### src/rtl/ts_pkg.sv
// Shared definitions for the timestamper client arbiter.
//   ID_W_DEF / TS_W_DEF / N_CLI_DEF : default widths and client count
//   id_t, ts_t, cli_idx_t           : convenience types at the default sizes
//   onehot()                        : index -> one-hot vector (up to MAX_CLI bits)
package ts_pkg;

    localparam int ID_W_DEF  = 4;
    localparam int TS_W_DEF  = 64;
    localparam int N_CLI_DEF = 4;
    localparam int CLI_W_DEF = $clog2(N_CLI_DEF);
    localparam int MAX_CLI   = 32;

    typedef logic [ID_W_DEF-1:0]  id_t;
    typedef logic [TS_W_DEF-1:0]  ts_t;
    typedef logic [CLI_W_DEF-1:0] cli_idx_t;

    function automatic logic [MAX_CLI-1:0] onehot(input logic [4:0] idx);
        return MAX_CLI'(1) << idx;
    endfunction

endpackage

### src/rtl/ts_client_arbiter_if.sv
// Bundle of every client-side and timestamper-side signal of the arbiter.
//   slave  : arbiter view (client requests and timestamper responses in)
//   master : environment view (clients plus timestamper)
interface ts_client_arbiter_if #(
    parameter int N_CLI = ts_pkg::N_CLI_DEF,
    parameter int ID_W  = ts_pkg::ID_W_DEF,
    parameter int TS_W  = ts_pkg::TS_W_DEF
);
    logic [N_CLI-1:0]         cli_start_valid;
    logic [N_CLI-1:0]         cli_start_ready;
    logic [ID_W-1:0]          cli_start_id;
    logic [N_CLI-1:0]         cli_end_valid;
    logic [N_CLI-1:0]         cli_end_ready;
    logic [N_CLI*ID_W-1:0]    cli_end_id;
    logic                     ts_start_valid;
    logic                     ts_start_ready;
    logic [ID_W-1:0]          ts_start_id;
    logic                     ts_end_valid;
    logic                     ts_end_ready;
    logic [ID_W-1:0]          ts_end_id;
    logic                     ts_out_valid;
    logic                     ts_out_ready;
    logic [ID_W-1:0]          ts_out_id;
    logic [TS_W-1:0]          ts_out_ts;
    logic [N_CLI-1:0]         cli_rec_valid;
    logic [N_CLI-1:0]         cli_rec_ready;
    logic [ID_W-1:0]          cli_rec_id;
    logic [TS_W-1:0]          cli_rec_ts;
    logic [ID_W:0]            inflight_cnt;
    logic                     err_bad_end;
    logic [$clog2(N_CLI)-1:0] err_client;

    modport slave (
        input  cli_start_valid, cli_end_valid, cli_end_id, ts_start_ready,
               ts_end_ready, ts_out_valid, ts_out_id, ts_out_ts, cli_rec_ready,
        output cli_start_ready, cli_start_id, cli_end_ready, ts_start_valid,
               ts_start_id, ts_end_valid, ts_end_id, ts_out_ready,
               cli_rec_valid, cli_rec_id, cli_rec_ts, inflight_cnt,
               err_bad_end, err_client
    );

    modport master (
        output cli_start_valid, cli_end_valid, cli_end_id, ts_start_ready,
               ts_end_ready, ts_out_valid, ts_out_id, ts_out_ts, cli_rec_ready,
        input  cli_start_ready, cli_start_id, cli_end_ready, ts_start_valid,
               ts_start_id, ts_end_valid, ts_end_id, ts_out_ready,
               cli_rec_valid, cli_rec_id, cli_rec_ts, inflight_cnt,
               err_bad_end, err_client
    );
endinterface

### src/rtl/rr_arbiter.sv
// Combinational round-robin picker.
//   req       : request vector
//   ptr       : highest-priority index this cycle
//   grant     : first requester at or after ptr, searching cyclically
//   any_grant : at least one request present
module rr_arbiter #(
    parameter int N = 4
) (
    input  logic [N-1:0]         req,
    input  logic [$clog2(N)-1:0] ptr,
    output logic [$clog2(N)-1:0] grant,
    output logic                 any_grant
);
    localparam int W = $clog2(N);

    // Walk offsets from farthest to nearest so the nearest requester wins;
    // N is a power of two, so the W-bit sum wraps cyclically for free.
    always_comb begin
        grant = '0;
        for (int i = N - 1; i >= 0; i--) begin
            if (req[W'(ptr + W'(i))]) grant = W'(ptr + W'(i));
        end
    end

    assign any_grant = |req;
endmodule

### src/rtl/ts_client_arbiter.sv
// Shares one event timestamper among N_CLI clients: allocates IDs from a free
// pool, round-robins start and end requests onto the timestamper channels, and
// steers each finished record back to the client that owns its ID.
//   clk, rst : clock, synchronous active-high reset
//   bus      : client start/end/record channels, timestamper start/end/out
//              channels, inflight_cnt and the bad-end error report
module ts_client_arbiter
    import ts_pkg::*;
#(
    parameter int N_CLI = N_CLI_DEF,
    parameter int ID_W  = ID_W_DEF,
    parameter int TS_W  = TS_W_DEF
) (
    input  logic               clk,
    input  logic               rst,
    ts_client_arbiter_if.slave bus
);
    localparam int CLI_W = $clog2(N_CLI);
    localparam int DEPTH = 2 ** ID_W;

    logic [DEPTH-1:0] free_q;
    logic [CLI_W-1:0] owner_q [DEPTH];
    logic [CLI_W-1:0] start_ptr_q;
    logic [CLI_W-1:0] end_ptr_q;
    logic [ID_W:0]    inflight_q;
    logic             err_bad_end_q;
    logic [CLI_W-1:0] err_client_q;

    logic [CLI_W-1:0] start_grant, end_grant, rec_owner;
    logic             start_any, end_any;
    logic [ID_W-1:0]  start_id, end_id;
    logic             start_fire, end_legal, end_hs, bad_end, rec_hs;
    logic [TS_W-1:0]  rec_ts;

    function automatic logic [ID_W-1:0] lowest_free(input logic [DEPTH-1:0] f);
        lowest_free = '0;
        for (int i = DEPTH - 1; i >= 0; i--) begin
            if (f[i]) lowest_free = ID_W'(i);
        end
    endfunction

    rr_arbiter #(.N(N_CLI)) u_start_arb (
        .req       (bus.cli_start_valid),
        .ptr       (start_ptr_q),
        .grant     (start_grant),
        .any_grant (start_any)
    );

    rr_arbiter #(.N(N_CLI)) u_end_arb (
        .req       (bus.cli_end_valid),
        .ptr       (end_ptr_q),
        .grant     (end_grant),
        .any_grant (end_any)
    );

    // Start path: valid is independent of ts_start_ready.
    assign start_id            = lowest_free(free_q);
    assign bus.ts_start_valid  = !rst && start_any && (|free_q);
    assign bus.ts_start_id     = start_id;
    assign bus.cli_start_id    = start_id;
    assign start_fire          = bus.ts_start_valid && bus.ts_start_ready;
    assign bus.cli_start_ready = start_fire ? N_CLI'(onehot(5'(start_grant))) : '0;

    // End path: only the owner of an allocated ID may end it; anything else
    // is consumed here and reported instead of reaching the timestamper.
    assign end_id            = bus.cli_end_id[int'(end_grant) * ID_W +: ID_W];
    assign end_legal         = !free_q[end_id] && (owner_q[end_id] == end_grant);
    assign bus.ts_end_valid  = !rst && end_any && end_legal;
    assign bus.ts_end_id     = end_id;
    assign end_hs            = !rst && end_any && (!end_legal || bus.ts_end_ready);
    assign bad_end           = !rst && end_any && !end_legal;
    assign bus.cli_end_ready = end_hs ? N_CLI'(onehot(5'(end_grant))) : '0;

    // Record path: the ID stays owned until its record is delivered.
    assign rec_owner         = owner_q[bus.ts_out_id];
    assign bus.cli_rec_valid = (!rst && bus.ts_out_valid) ? N_CLI'(onehot(5'(rec_owner))) : '0;
    assign bus.ts_out_ready  = bus.cli_rec_ready[rec_owner];
    assign rec_hs            = !rst && bus.ts_out_valid && bus.ts_out_ready;
    assign bus.cli_rec_id    = bus.ts_out_id;
    assign rec_ts            = bus.ts_out_ts;
    assign bus.cli_rec_ts    = rec_ts;

    assign bus.inflight_cnt = inflight_q;
    assign bus.err_bad_end  = err_bad_end_q;
    assign bus.err_client   = err_client_q;

    always_ff @(posedge clk) begin
        if (rst) begin
            free_q        <= '1;
            start_ptr_q   <= '0;
            end_ptr_q     <= '0;
            inflight_q    <= '0;
            err_bad_end_q <= 1'b0;
            err_client_q  <= '0;
        end else begin
            // Allocation sees the pre-edge pool; a freed ID is reusable next cycle.
            free_q <= (free_q & ~(start_fire ? DEPTH'(1) << start_id : '0))
                    | (rec_hs ? DEPTH'(1) << bus.ts_out_id : '0);
            if (start_fire) start_ptr_q <= start_grant + 1'b1;
            if (end_hs)     end_ptr_q   <= end_grant + 1'b1;
            inflight_q    <= inflight_q + (ID_W+1)'(start_fire) - (ID_W+1)'(rec_hs);
            err_bad_end_q <= bad_end;
            if (bad_end) err_client_q <= end_grant;
        end
    end

    // Ownership is data: only meaningful while the matching free bit is clear.
    always_ff @(posedge clk) begin
        if (start_fire) owner_q[start_id] <= start_grant;
    end

    always_ff @(posedge clk) begin
        if (!rst) begin
            assert (inflight_q == (ID_W+1)'(DEPTH - $countones(free_q)));
            assert (!(bus.ts_out_valid && free_q[bus.ts_out_id]));
            assert (!(bus.ts_start_valid && bus.ts_end_valid &&
                      bus.ts_start_id == bus.ts_end_id));
        end
    end
endmodule

### src/flat_wrapper.sv
// flat-port wrapper written by rule: the top's interface ports become plain ports
module ts_client_arbiter_flat import ts_pkg::*;
#(
    parameter int N_CLI = N_CLI_DEF,
    parameter int ID_W  = ID_W_DEF,
    parameter int TS_W  = TS_W_DEF
)
  (clk, rst, bus_cli_start_valid, bus_cli_end_valid, bus_cli_end_id, bus_ts_start_ready, bus_ts_end_ready, bus_ts_out_valid, bus_ts_out_id, bus_ts_out_ts, bus_cli_rec_ready, bus_cli_start_ready, bus_cli_start_id, bus_cli_end_ready, bus_ts_start_valid, bus_ts_start_id, bus_ts_end_valid, bus_ts_end_id, bus_ts_out_ready, bus_cli_rec_valid, bus_cli_rec_id, bus_cli_rec_ts, bus_inflight_cnt, bus_err_bad_end, bus_err_client);
  ts_client_arbiter_if #(.N_CLI(N_CLI), .ID_W(ID_W), .TS_W(TS_W)) bus_i ();
  input  logic clk;
  input  logic rst;
  input wire logic [$bits(bus_i.cli_start_valid)-1:0] bus_cli_start_valid;
  input wire logic [$bits(bus_i.cli_end_valid)-1:0] bus_cli_end_valid;
  input wire logic [$bits(bus_i.cli_end_id)-1:0] bus_cli_end_id;
  input wire logic [$bits(bus_i.ts_start_ready)-1:0] bus_ts_start_ready;
  input wire logic [$bits(bus_i.ts_end_ready)-1:0] bus_ts_end_ready;
  input wire logic [$bits(bus_i.ts_out_valid)-1:0] bus_ts_out_valid;
  input wire logic [$bits(bus_i.ts_out_id)-1:0] bus_ts_out_id;
  input wire logic [$bits(bus_i.ts_out_ts)-1:0] bus_ts_out_ts;
  input wire logic [$bits(bus_i.cli_rec_ready)-1:0] bus_cli_rec_ready;
  output wire logic [$bits(bus_i.cli_start_ready)-1:0] bus_cli_start_ready;
  output wire logic [$bits(bus_i.cli_start_id)-1:0] bus_cli_start_id;
  output wire logic [$bits(bus_i.cli_end_ready)-1:0] bus_cli_end_ready;
  output wire logic [$bits(bus_i.ts_start_valid)-1:0] bus_ts_start_valid;
  output wire logic [$bits(bus_i.ts_start_id)-1:0] bus_ts_start_id;
  output wire logic [$bits(bus_i.ts_end_valid)-1:0] bus_ts_end_valid;
  output wire logic [$bits(bus_i.ts_end_id)-1:0] bus_ts_end_id;
  output wire logic [$bits(bus_i.ts_out_ready)-1:0] bus_ts_out_ready;
  output wire logic [$bits(bus_i.cli_rec_valid)-1:0] bus_cli_rec_valid;
  output wire logic [$bits(bus_i.cli_rec_id)-1:0] bus_cli_rec_id;
  output wire logic [$bits(bus_i.cli_rec_ts)-1:0] bus_cli_rec_ts;
  output wire logic [$bits(bus_i.inflight_cnt)-1:0] bus_inflight_cnt;
  output wire logic [$bits(bus_i.err_bad_end)-1:0] bus_err_bad_end;
  output wire logic [$bits(bus_i.err_client)-1:0] bus_err_client;
  assign bus_i.cli_start_valid = bus_cli_start_valid;
  assign bus_i.cli_end_valid = bus_cli_end_valid;
  assign bus_i.cli_end_id = bus_cli_end_id;
  assign bus_i.ts_start_ready = bus_ts_start_ready;
  assign bus_i.ts_end_ready = bus_ts_end_ready;
  assign bus_i.ts_out_valid = bus_ts_out_valid;
  assign bus_i.ts_out_id = bus_ts_out_id;
  assign bus_i.ts_out_ts = bus_ts_out_ts;
  assign bus_i.cli_rec_ready = bus_cli_rec_ready;
  assign bus_cli_start_ready = bus_i.cli_start_ready;
  assign bus_cli_start_id = bus_i.cli_start_id;
  assign bus_cli_end_ready = bus_i.cli_end_ready;
  assign bus_ts_start_valid = bus_i.ts_start_valid;
  assign bus_ts_start_id = bus_i.ts_start_id;
  assign bus_ts_end_valid = bus_i.ts_end_valid;
  assign bus_ts_end_id = bus_i.ts_end_id;
  assign bus_ts_out_ready = bus_i.ts_out_ready;
  assign bus_cli_rec_valid = bus_i.cli_rec_valid;
  assign bus_cli_rec_id = bus_i.cli_rec_id;
  assign bus_cli_rec_ts = bus_i.cli_rec_ts;
  assign bus_inflight_cnt = bus_i.inflight_cnt;
  assign bus_err_bad_end = bus_i.err_bad_end;
  assign bus_err_client = bus_i.err_client;
  ts_client_arbiter #(.N_CLI(N_CLI), .ID_W(ID_W), .TS_W(TS_W)) u_core (.clk(clk), .rst(rst), .bus(bus_i));
endmodule
### config.mk
export PLATFORM = ihp-sg13g2
export DESIGN_NAME = ts_client_arbiter_flat
export DESIGN_NICKNAME = d
export VERILOG_FILES = /design/src/rtl/ts_pkg.sv /design/src/rtl/ts_client_arbiter_if.sv /design/src/rtl/rr_arbiter.sv /design/src/rtl/ts_client_arbiter.sv /design/src/flat_wrapper.sv
export SDC_FILE = /design/constraint.sdc
export NUM_CORES = 1
export LEC_CHECK = 0
export ABC_AREA = 0
export BUFFER_PORTS_ARGS = -buffer_cell sg13g2_buf_4
export CAP_MARGIN = 5
export CORE_MARGIN = 24
export CORE_UTILIZATION = 50
export CTS_CLUSTER_DIAMETER = 30
export DETAILED_ROUTE_END_ITERATION = 12
export GPL_TIMING_DRIVEN = 0
export PLACE_DENSITY = 0.81
export SYNTH_ARGS = -nofsm -noshare
export SYNTH_HDL_FRONTEND = slang
export SYNTH_SLANG_ARGS = --single-unit
### constraint.sdc
create_clock -name clk -period 5.1 [get_ports clk]
set_input_delay 1.53 -clock clk [delete_from_list [all_inputs] [get_ports clk]]
set_output_delay 1.53 -clock clk [all_outputs]
set_load 0.01 [all_outputs]
==> results of run 1 <==
[per-stage QoR]
step	instance area (sq um)	hold slack, ps
after floorplan	8720	287
after global placement	10700	320
after detailed placement	10800	326
after CTS	11600	333
after global routing	11600	349
final	11600	332
[power breakdown]
| group | switching (uW) | internal (uW) | total, uW |
|---|---|---|---|
| sequential | 14.8 | 656 | 671 |
| clock | 137 | 238 | 376 |
| combinational | 262 | 354 | 616 |
| total | 415 | 1250 | 1660 |
[state kept, by name, summed over array words and instances (netlist names)]
register	count
u_core.owner_q	32
u_core.free_q	16
u_core.bus.inflight_cnt	5
u_core.bus.err_client	2
u_core.end_ptr_q	2
u_core.start_ptr_q	2
u_core.bus.err_bad_end	1
[how the worst min path moves through the flow]
| stage | slack (ps) | to | start |
|---|---|---|---|
| floorplan | 290 | u_core.free_q[1]$_SDFF_PP1_ | u_core.free_q[1]$_SDFF_PP1_ |
| global placement | 320 | u_core.free_q[1]$_SDFF_PP1_ | u_core.free_q[1]$_SDFF_PP1_ |
| detailed placement | 330 | u_core.free_q[1]$_SDFF_PP1_ | u_core.free_q[1]$_SDFF_PP1_ |
| CTS | 330 | u_core.free_q[1]$_SDFF_PP1_ | u_core.free_q[1]$_SDFF_PP1_ |
| global route | 350 | u_core.owner_q[4][1]$_DFFE_PP_ | u_core.owner_q[4][1]$_DFFE_PP_ |
| finish | 330 | u_core.owner_q[10][0]$_DFFE_PP_ | u_core.owner_q[10][0]$_DFFE_PP_ |
[per-layer routing]
metal / part of all wire / vias to the layer above / wire [microns] / GRT usage
Metal1: - / 2334 / - / -
Metal2: 0.53 / 2111 / 13200 / 0.289
Metal3: 0.40 / 264 / 9810 / 0.147
Metal4: 0.070 / 0 / 1740 / 0.00549
Metal5: 0 / - / 0 / 0
[what timing repair did]
| item | CTS | global route |
|---|---|---|
| hold endpoints to repair | 0 | 0 |
| cloned | 0 | 0 |
| setup buffers | 21 | 3 |
| gates resized for setup | 35 | 2 |
| setup endpoints to repair | 5 | 5 |
| pin swaps | 11 | 6 |
[worst max-delay path, cell delays in order]
cell	delay, ps
buf_4	80
nand2b_1	140
nor2_2	150
nor3_2	80
buf_8	90
buf_16	70
mux4_1	210
buf_8	100
mux4_1	220
mux2_1	130
xnor2_1	90
a221oi_1	180
nand3_1	150
o21ai_1	120
buf_4	140
nor3_2	40
buf_4	90
[cell usage in the layout (no fill, tap or decap), drive strengths merged, types with 7 or more instances in the layout]
master,count
nor2b,8
a21oi,19
nor4,11
nor3,30
dfrbpq,60
tiehi,60
o21ai,32
nand3,13
nand2,42
xnor2,7
nand2b,13
nand4,14
mux4,25
inv,40
buf,299
mux2,41
nor2,36
a21o,10
[final cells by class]
class                      count  area, sq um  share of cell area
inverter                      36          212              0.0182
clock inverter                 4         21.8             0.00187
clock buffer                  17          392              0.0337
tie                           60          435              0.0374
multi-input combinational    333         4280               0.368
sequential                    60         2940               0.252
timing repair buffer         178         2460               0.212
buffer                       104          898              0.0772
[cells by family after synthesis]
family,count (synthesis)
AO/OA/AOI/OAI,68
multiplexers,66
XOR/XNOR,9
buffers and inverters,141
other,1
AND/OR/NAND/NOR,190
flip-flops,60
==> flow_summary_export.csv, run 1 <==
group,metric,value,unit
worst_setup_path,reg2reg_from,"u_core.end_ptr_q[1]$_SDFFE_PP0P_",
synth,synth_compound_gate_area_share,0.0842,
cts,ctsHoldBuffers,0,
floorplanning,core-area,16000,sq um
cells_and_area,n_fill_cell,718,
placed_design,place_congestion,0.654,
worst_setup_path,crit_path_end_kind,"primary output",
cts,cts_buffer_depth,2,
synth,synthXorXnorAreaFrac,0.0158,
drt,route.vias.total,4709,
global_route,grt_pass1_wl,36000,microns
power_and_ir_drop,peakVddDrop,3.54,mV
drt,route.detailed.drc,0,
worst_setup_path,r2r_end,"u_core.end_ptr_q[0]$_SDFFE_PP0P_",
floorplanning,num_rows,33,
global_route,grt_use_total,0.106,
synth,syn-cell-area,8290,sq um
cells_and_area,syn_to_final_growth,40.4,%
placed_design,hpwl,20400,microns
cts,clkSlewWorstSetupHoldPaths,30,ps
min_path,hp-class,"flop to flop",
timing,rsz0062_at_grt,"yes",
power_and_ir_drop,power.total,1660,uW
drt,first_iter_violations,418,
cts,cts_tree,"built",
timing,worst_pin_slew,400,ps
drt,routed_wl,24700,microns
synth,synth_comb_area_leader,"simple AND/OR/NAND/NOR gates",
cells_and_area,antennaDiodeCount,0,
floorplanning,fp.dieW,177,microns
cts,cts_root_buf,"buf_4",
timing,final.setup.tns,-188,ps
cells_and_area,final_nets,891,
global_route,grt_pass1_vias,4580,
drt,dr.pass1.iters,5,
placed_design,io_buffer_count,135,
worst_setup_path,crit_arrival,3620,ps
synth,synthDistinctLibCells,40,
floorplanning,die-area,31200,sq um
worst_setup_path,r2r_cells,17,
synth,synth_seq_cells,60,
timing,drv_fanout,1,
timing,fin_crit,5150,ps
synth,synthCells,535,
power_and_ir_drop,p_per_area,143,nW/um^2
synth,synth_top_cell_area_share,0.354,
worst_setup_path,cp-endpoint,"bus_cli_end_ready[0]",
synth,ys_seq_area_frac,0.354,
cells_and_area,instances_no_fill,792,
drt,antenna_left,0,
timing,drv_slew,0,
power_and_ir_drop,p_leak,0.376,uW
worst_setup_path,cp.required,3570,ps
synth,synth_common_cells,"buf_1 (91), dfrbpq_1 (60), nand2_1 (41)",
floorplanning,start_util,0.517,
global_route,antenna_found_initial,0,
worst_setup_path,cp-start-kind,"primary input",
global_route,grt_max_degree,17,
synth,yosysTopAreaCell,"dfrbpq_1",
outcome,failed_checks,"fanout limit, setup timing",
worst_setup_path,crit_type,"primary input to primary output",
placed_design,dp_slack,-596,ps
cts,numCtsBuffers,17,
synth,yosysMostFrequentCell,"buf_1",
floorplanning,chipHeight,177,microns
timing,finClkSkew,2.52,ps
drt,vias_per_cell,5.95,
job,drv_cap,0,
cts,cts-htree-levels,4,
timing,fin_ws,-47.9,ps
cells_and_area,post_route_cells_drive_above_1_share,0.247,
worst_setup_path,reg2reg_slack,2520,ps
timing,period_share,1.01,
floorplanning,well_tap_count,0,
cts,numClockSinks,60,
timing,hold_viol,0,
min_path,holdPathStages,1,
synth,muxShareOfSynthArea,0.205,
outcome,status,"finished with violations",
floorplanning,ios,204,
drt,routedWlPerCell,31.2,microns
timing,relSlewSlack,0.840,
synth,synth_area_per_cell,15.5,sq um
cells_and_area,utilization,0.725,
synth,yosys.area_share.simple,0.205,
timing,timing.fmax,194,MHz
cts,clkLatencyLatePin,340,ps
worst_setup_path,crit_start,"bus_cli_end_valid[1]",
synth,ys.warnings.count,1,
global_route,grt_overflow_total,0,
synth,synth_ff_type,"dfrbpq_1",
worst_setup_path,worstPathMaxFanout,7,
synth,synthTopCellsByArea,"dfrbpq_1 (35%), mux4_1 (11%), mux2_1 (8.8%), buf_1 (8.0%), nand2_1 (3.6%)",
timing,setup_violations,5,
placed_design,numPlacedInstances,748,
No activity file was read; power rests on OpenSTA's default activity.
==> run 2, diff against run 1 <==
Settings changed: CORE_UTILIZATION 50 to 51, PLACE_DENSITY 0.81 to 0.82.
==> flow_summary_export.csv, run 2 (synthesized netlist as in run 1, its figures left out) <==
group,metric,value,unit
power_and_ir_drop,p_per_area,142,nW/um^2
timing,timing.fmax,195,MHz
power_and_ir_drop,p_sw_frac,0.246,
power_and_ir_drop,p_clk_frac,0.224,
floorplanning,core-area,15900,sq um
cells_and_area,register_area,2940,sq um
power_and_ir_drop,intPower,1260,uW
worst_setup_path,cp.required,3570,ps
min_path,hold_path_end,"u_core.owner_q[8][0]$_DFFE_PP_",
placed_design,hpwl,20200,microns
floorplanning,num_rows,33,
worst_setup_path,reg2reg_from,"u_core.end_ptr_q[1]$_SDFFE_PP0P_",
timing,hold_viol,0,
timing,hold_ws,333,ps
floorplanning,start_util,0.523,
placed_design,placed_cell_area,10800,sq um
cells_and_area,largest_reg_flops,32,
drt,routed_wl,24000,microns
power_and_ir_drop,power.total,1670,uW
timing,drv_slew,0,
cts,numCtsBuffers,17,
cells_and_area,multi_input_area,4290,sq um
power_and_ir_drop,combPwrFrac,0.374,
floorplanning,well_tap_count,0,
global_route,grt_max_degree,17,
global_route,antenna_found_initial,0,
worst_setup_path,crit_type,"primary input to primary output",
outcome,status,"finished with violations",
min_path,hp-class,"flop to flop",
global_route,grt_use_total,0.103,
power_and_ir_drop,seqPwrFrac,0.402,
cells_and_area,syn_to_final_growth,41.3,%
power_and_ir_drop,p_leak,0.365,uW
drt,route.vias.total,4718,
cells_and_area,final_nets,894,
drt,route.detailed.drc,0,
global_route,grt_overflow_total,0,
worst_setup_path,r2r_end,"u_core.end_ptr_q[0]$_SDFFE_PP0P_",
cells_and_area,final_common_cell,"buf_4",
power_and_ir_drop,switchingPower,409,uW
cts,clkLatencyLatePin,330,ps
worst_setup_path,cp-start-kind,"primary input",
cts,numClockSinks,60,
timing,fin_ws,-19.3,ps
cts,clkSlewWorstSetupHoldPaths,30,ps
timing,rsz0062_at_grt,"yes",
timing,setup_violations,4,
cells_and_area,post_route_cells_drive_above_1_share,0.249,
cells_and_area,top_register,"u_core.owner_q",
timing,relSlewSlack,0.831,
cts,cts_tree,"built",
timing,fin_crit,5120,ps
drt,vias_per_cell,5.93,
floorplanning,fp.dieW,176,microns
timing,worst_pin_slew,425,ps
drt,dr.pass1.iters,4,
floorplanning,die-area,30800,sq um
drt,first_iter_violations,436,
worst_setup_path,r2r_cells,17,
cells_and_area,finalInstanceArea,11700,sq um
drt,antenna_left,0,
cells_and_area,n_fill_cell,681,
worst_setup_path,crit_arrival,3590,ps
cells_and_area,antennaDiodeCount,0,
placed_design,dp_slack,-607,ps
floorplanning,chipHeight,176,microns
outcome,failed_checks,"fanout limit, setup timing",
job,drv_cap,0,
min_path,hp-start,"u_core.owner_q[8][0]$_DFFE_PP_",
timing,finClkSkew,4.53,ps
drt,routedWlPerCell,30.1,microns
timing,drv_fanout,1,
cts,cts-htree-levels,4,
global_route,grt_pass1_wl,35300,microns
cts,ctsHoldBuffers,0,
power_and_ir_drop,peakVddDrop,2.03,mV
placed_design,place_congestion,0.626,
floorplanning,ios,204,
worst_setup_path,worstPathMaxFanout,5,
cts,cts_buffer_depth,2,
worst_setup_path,reg2reg_slack,2510,ps
timing,period_share,1.00,
cts,cts_root_buf,"buf_4",
worst_setup_path,crit_path_end_kind,"primary output",
cells_and_area,mostFrequentLayoutCells,"buf_4 (136), buf_1 (126), dfrbpq_1 (60), tiehi (60)",
global_route,grt_pass1_vias,4708,
min_path,holdPathStages,1,
placed_design,io_buffer_count,135,
-- run 2: cell type report --
type / instances / share of cell area
flip-flops and latches: 60 / 0.251
clock buffers: 17 / 0.0334
plain buffers: 104 / 0.0766
multi-input cells: 333 / 0.366
clock inverters: 4 / 0.00186
tie cells: 60 / 0.0372
inverters: 36 / 0.0181
repair buffers: 181 / 0.216
-- run 2: worst max-delay path, stage by stage --
cell      delay [ps]
buf_16            50
buf_1             60
nand2b_1         100
nor2_2           120
nor3_2            70
buf_8             80
buf_16            70
mux4_1           210
buf_8            100
mux4_1           230
mux2_1           130
xnor2_1          100
a221oi_1         170
nand3_1          170
o21ai_1          140
buf_4            140
nor3_2            40
buf_4             80
-- run 2: stage by stage --
stage                     cells   util  TNS, ps
after CTS                   790  0.733   -0.492
after global routing        795  0.738     -529
after global placement      729  0.673     -480
final                       795  0.738    -67.2
after floorplan             594      -        0
after detailed placement    748  0.682    -2860
-- run 2: power groups by stage --
stage          clock network (uW)  registers (uW)  logic (uW)
3_5_place_dp                    0             676         531
6_report                      373             670         624
5_1_grt                       399             673         661
2_1_floorplan                   0             674         355
4_1_cts                       379             670         599
3_3_place_gp                    0             675         504
-- run 2: timing repair --
| item | CTS | global route |
|---|---|---|
| pin swaps | 13 | 9 |
| gates resized for setup | 34 | 6 |
| setup buffers | 22 | 5 |
| setup endpoints to repair | 5 | 5 |
-- run 2: layer usage --
| layer | global-route usage | routed length (microns) | up-vias |
|---|---|---|---|
| Metal1 | - | - | 2334 |
| Metal2 | 0.274 | 12700 | 2130 |
| Metal3 | 0.150 | 9670 | 254 |
| Metal4 | 0.00438 | 1550 | 0 |
| Metal5 | 0 | 0 | - |
-- run 2: worst max-delay path by stage --
stage / from / to / slack (ps) / cells after the start
global route: bus_cli_end_valid[2] / bus_cli_end_ready[1] / -130 / 17
finish: bus_cli_end_valid[2] / bus_cli_end_ready[2] / -20 / 18
CTS: bus_cli_end_valid[2] / bus_cli_end_ready[2] / -0.5 / 17
global placement: bus_cli_end_valid[0] / bus_cli_end_ready[3] / -120 / 17
floorplan: bus_cli_end_valid[0] / bus_cli_end_ready[0] / 230 / 15
detailed placement: bus_cli_end_valid[0] / bus_cli_end_ready[2] / -610 / 19
==> run 3, diff against run 2 <==
Settings changed: CTS_BUF_LIST from default to sg13g2_buf_16.
==> flow_summary_export.csv, run 3 (synthesized netlist as in run 1, its figures left out) <==
group,metric,value,unit
worst_setup_path,critPathSlowestCell,"mux4_1",
timing,worst_pin_slew,430,ps
floorplanning,start_util,0.523,
power_and_ir_drop,p_leak,0.355,uW
power_and_ir_drop,peakVddDrop,2.28,mV
cells_and_area,post_route_cells_drive_above_1_share,0.249,
global_route,grt_overflow_total,0,
outcome,failed_checks,"fanout limit, setup timing",
power_and_ir_drop,intPower,1510,uW
cts,numClockSinks,60,
drt,dr.pass1.iters,5,
worst_setup_path,max_stage_delay,260,ps
min_path,hp-class,"flop to flop",
cts,ctsHoldBuffers,0,
drt,wl_metal4,2190,microns
floorplanning,ios,204,
cells_and_area,final_nets,894,
drt,vias_per_cell,6.12,
floorplanning,die-area,30800,sq um
power_and_ir_drop,p_clk_frac,0.334,
drt,routed_wl,25700,microns
drt,routedWlPerCell,32.3,microns
worst_setup_path,crit_chain,"buf_16 > nand2_2 > buf_1 > a21oi_2 > nor3_2 > buf_2 > mux4_1 > buf_8 > buf_2 > nor4_1 > a221oi_1 > buf_1 > o21ai_1 > nand3_1 > o21ai_1 > buf_4 > nor3_2 > buf_4",
drt,metal2Wirelength,13300,microns
cells_and_area,antennaDiodeCount,0,
worst_setup_path,crit_type,"primary input to primary output",
worst_setup_path,crit_arrival,3650,ps
global_route,grt_pass1_vias,4741,
placed_design,place_congestion,0.626,
cells_and_area,syn_to_final_growth,46.3,%
worst_setup_path,crit_path_end_kind,"primary output",
timing,timing.fmax,193,MHz
cts,cts-htree-levels,4,
global_route,grt_pass1_wl,37300,microns
placed_design,hpwl,20200,microns
cts,cts_root_buf,"buf_16",
global_route,grt_max_degree,17,
power_and_ir_drop,p_sw_frac,0.235,
power_and_ir_drop,p_per_area,163,nW/um^2
timing,relSlewSlack,0.829,
cts,numCtsBuffers,17,
cells_and_area,largest_reg_flops,32,
cells_and_area,n_fill_cell,630,
cells_and_area,mostFrequentLayoutCells,"buf_4 (135), buf_1 (125), dfrbpq_1 (60), tiehi (60)",
worst_setup_path,critPathTopFamily,"buffers and inverters",
cells_and_area,final_common_cell,"buf_4",
worst_setup_path,cp.required,3570,ps
timing,finClkSkew,7.07,ps
timing,setup_violations,5,
drt,first_iter_violations,434,
cells_and_area,top_register,"u_core.owner_q",
floorplanning,well_tap_count,0,
timing,fin_ws,-80.8,ps
worst_setup_path,worstPathMaxFanout,5,
placed_design,io_buffer_count,135,
power_and_ir_drop,seqPwrFrac,0.340,
timing,drv_slew,0,
drt,antenna_left,0,
cts,cts_tree,"built",
cts,cts_buffer_depth,2,
timing,drv_fanout,1,
timing,period_share,1.02,
floorplanning,fp.dieW,176,microns
worst_setup_path,cp_num_buf_inv,8,
drt,wl_metal3,10100,microns
floorplanning,core-area,15900,sq um
drt,route.vias.total,4865,
placed_design,numPlacedInstances,748,
global_route,grt_use_total,0.111,
cts,clkLatencyLatePin,210,ps
cells_and_area,instances_no_fill,795,
power_and_ir_drop,power.total,1980,uW
cts,clkSlewWorstSetupHoldPaths,20,ps
timing,rsz0062_at_grt,"yes",
job,drv_cap,0,
timing,fin_crit,5180,ps
floorplanning,chipHeight,176,microns
floorplanning,num_rows,33,
worst_setup_path,cp-start-kind,"primary input",
drt,route.detailed.drc,0,
global_route,antenna_found_initial,0,
power_and_ir_drop,combPwrFrac,0.326,
power_and_ir_drop,switchingPower,464,uW
timing,hold_viol,0,
outcome,status,"finished with violations",
-- run 3: worst paths after layout --
| path | start | endpoint | slack, ps | depth (start not counted) |
|---|---|---|---|---|
| setup reg to reg | u_core.end_ptr_q[1]$_SDFFE_PP0P_ | u_core.end_ptr_q[0]$_SDFFE_PP0P_ | 2440 | 17 |
| hold reg to reg | u_core.owner_q[8][0]$_DFFE_PP_ | u_core.owner_q[8][0]$_DFFE_PP_ | 340 | 1 |
| hold / removal | u_core.owner_q[8][0]$_DFFE_PP_ | u_core.owner_q[8][0]$_DFFE_PP_ | 340 | 1 |
| setup / recovery | bus_cli_end_valid[0] | bus_cli_end_ready[0] | -80 | 18 |
-- run 3: power by group through the flow --
stage / Clock (uW) / Sequential, uW / Combinational (uW)
6_report: 660 / 672 / 644
5_1_grt: 682 / 675 / 679
4_1_cts: 662 / 672 / 624
3_5_place_dp: 0 / 676 / 531
3_3_place_gp: 0 / 675 / 504
2_1_floorplan: 0 / 674 / 355
-- run 3: repair_timing --
action / CTS / global route
pin swaps: 14 / 4
endpoints found under the setup margin: 5 / 5
gates resized for setup: 36 / 4
setup buffers: 21 / 6
-- run 3: final cells by class --
cell class | instances | area [sq um] | area share
plain buffers | 104 | 907 | 0.0748
clock inverters | 4 | 21.8 | 0.00179
clock buffers | 17 | 771 | 0.0636
flip-flops and latches | 60 | 2940 | 0.242
inverters | 36 | 212 | 0.0175
repair buffers | 181 | 2560 | 0.211
tie cells | 60 | 435 | 0.0359
multi-input cells | 333 | 4290 | 0.353
-- run 3: routing by layer --
| layer | track usage | share of wire | vias up |
|---|---|---|---|
| Metal1 | - | - | 2336 |
| Metal4 | 0.00511 | 0.085 | 6 |
| Metal3 | 0.155 | 0.39 | 322 |
| Metal5 | 0 | 0.0013 | - |
| Metal2 | 0.301 | 0.52 | 2201 |
-- run 3: per-stage QoR --
stage                     utilization  hold WS (ps)  instance area, sq um  setup slack (ps)  setup TNS, ps
after detailed placement        0.682           324                 10800              -607          -2860
after floorplan                     -           287                  8720               234              0
after global routing            0.765           349                 12100              -203           -895
final                           0.765           338                 12100             -80.8           -299
after global placement          0.673           320                 10700              -121           -480
after CTS                       0.760           331                 12100             -8.71          -11.8
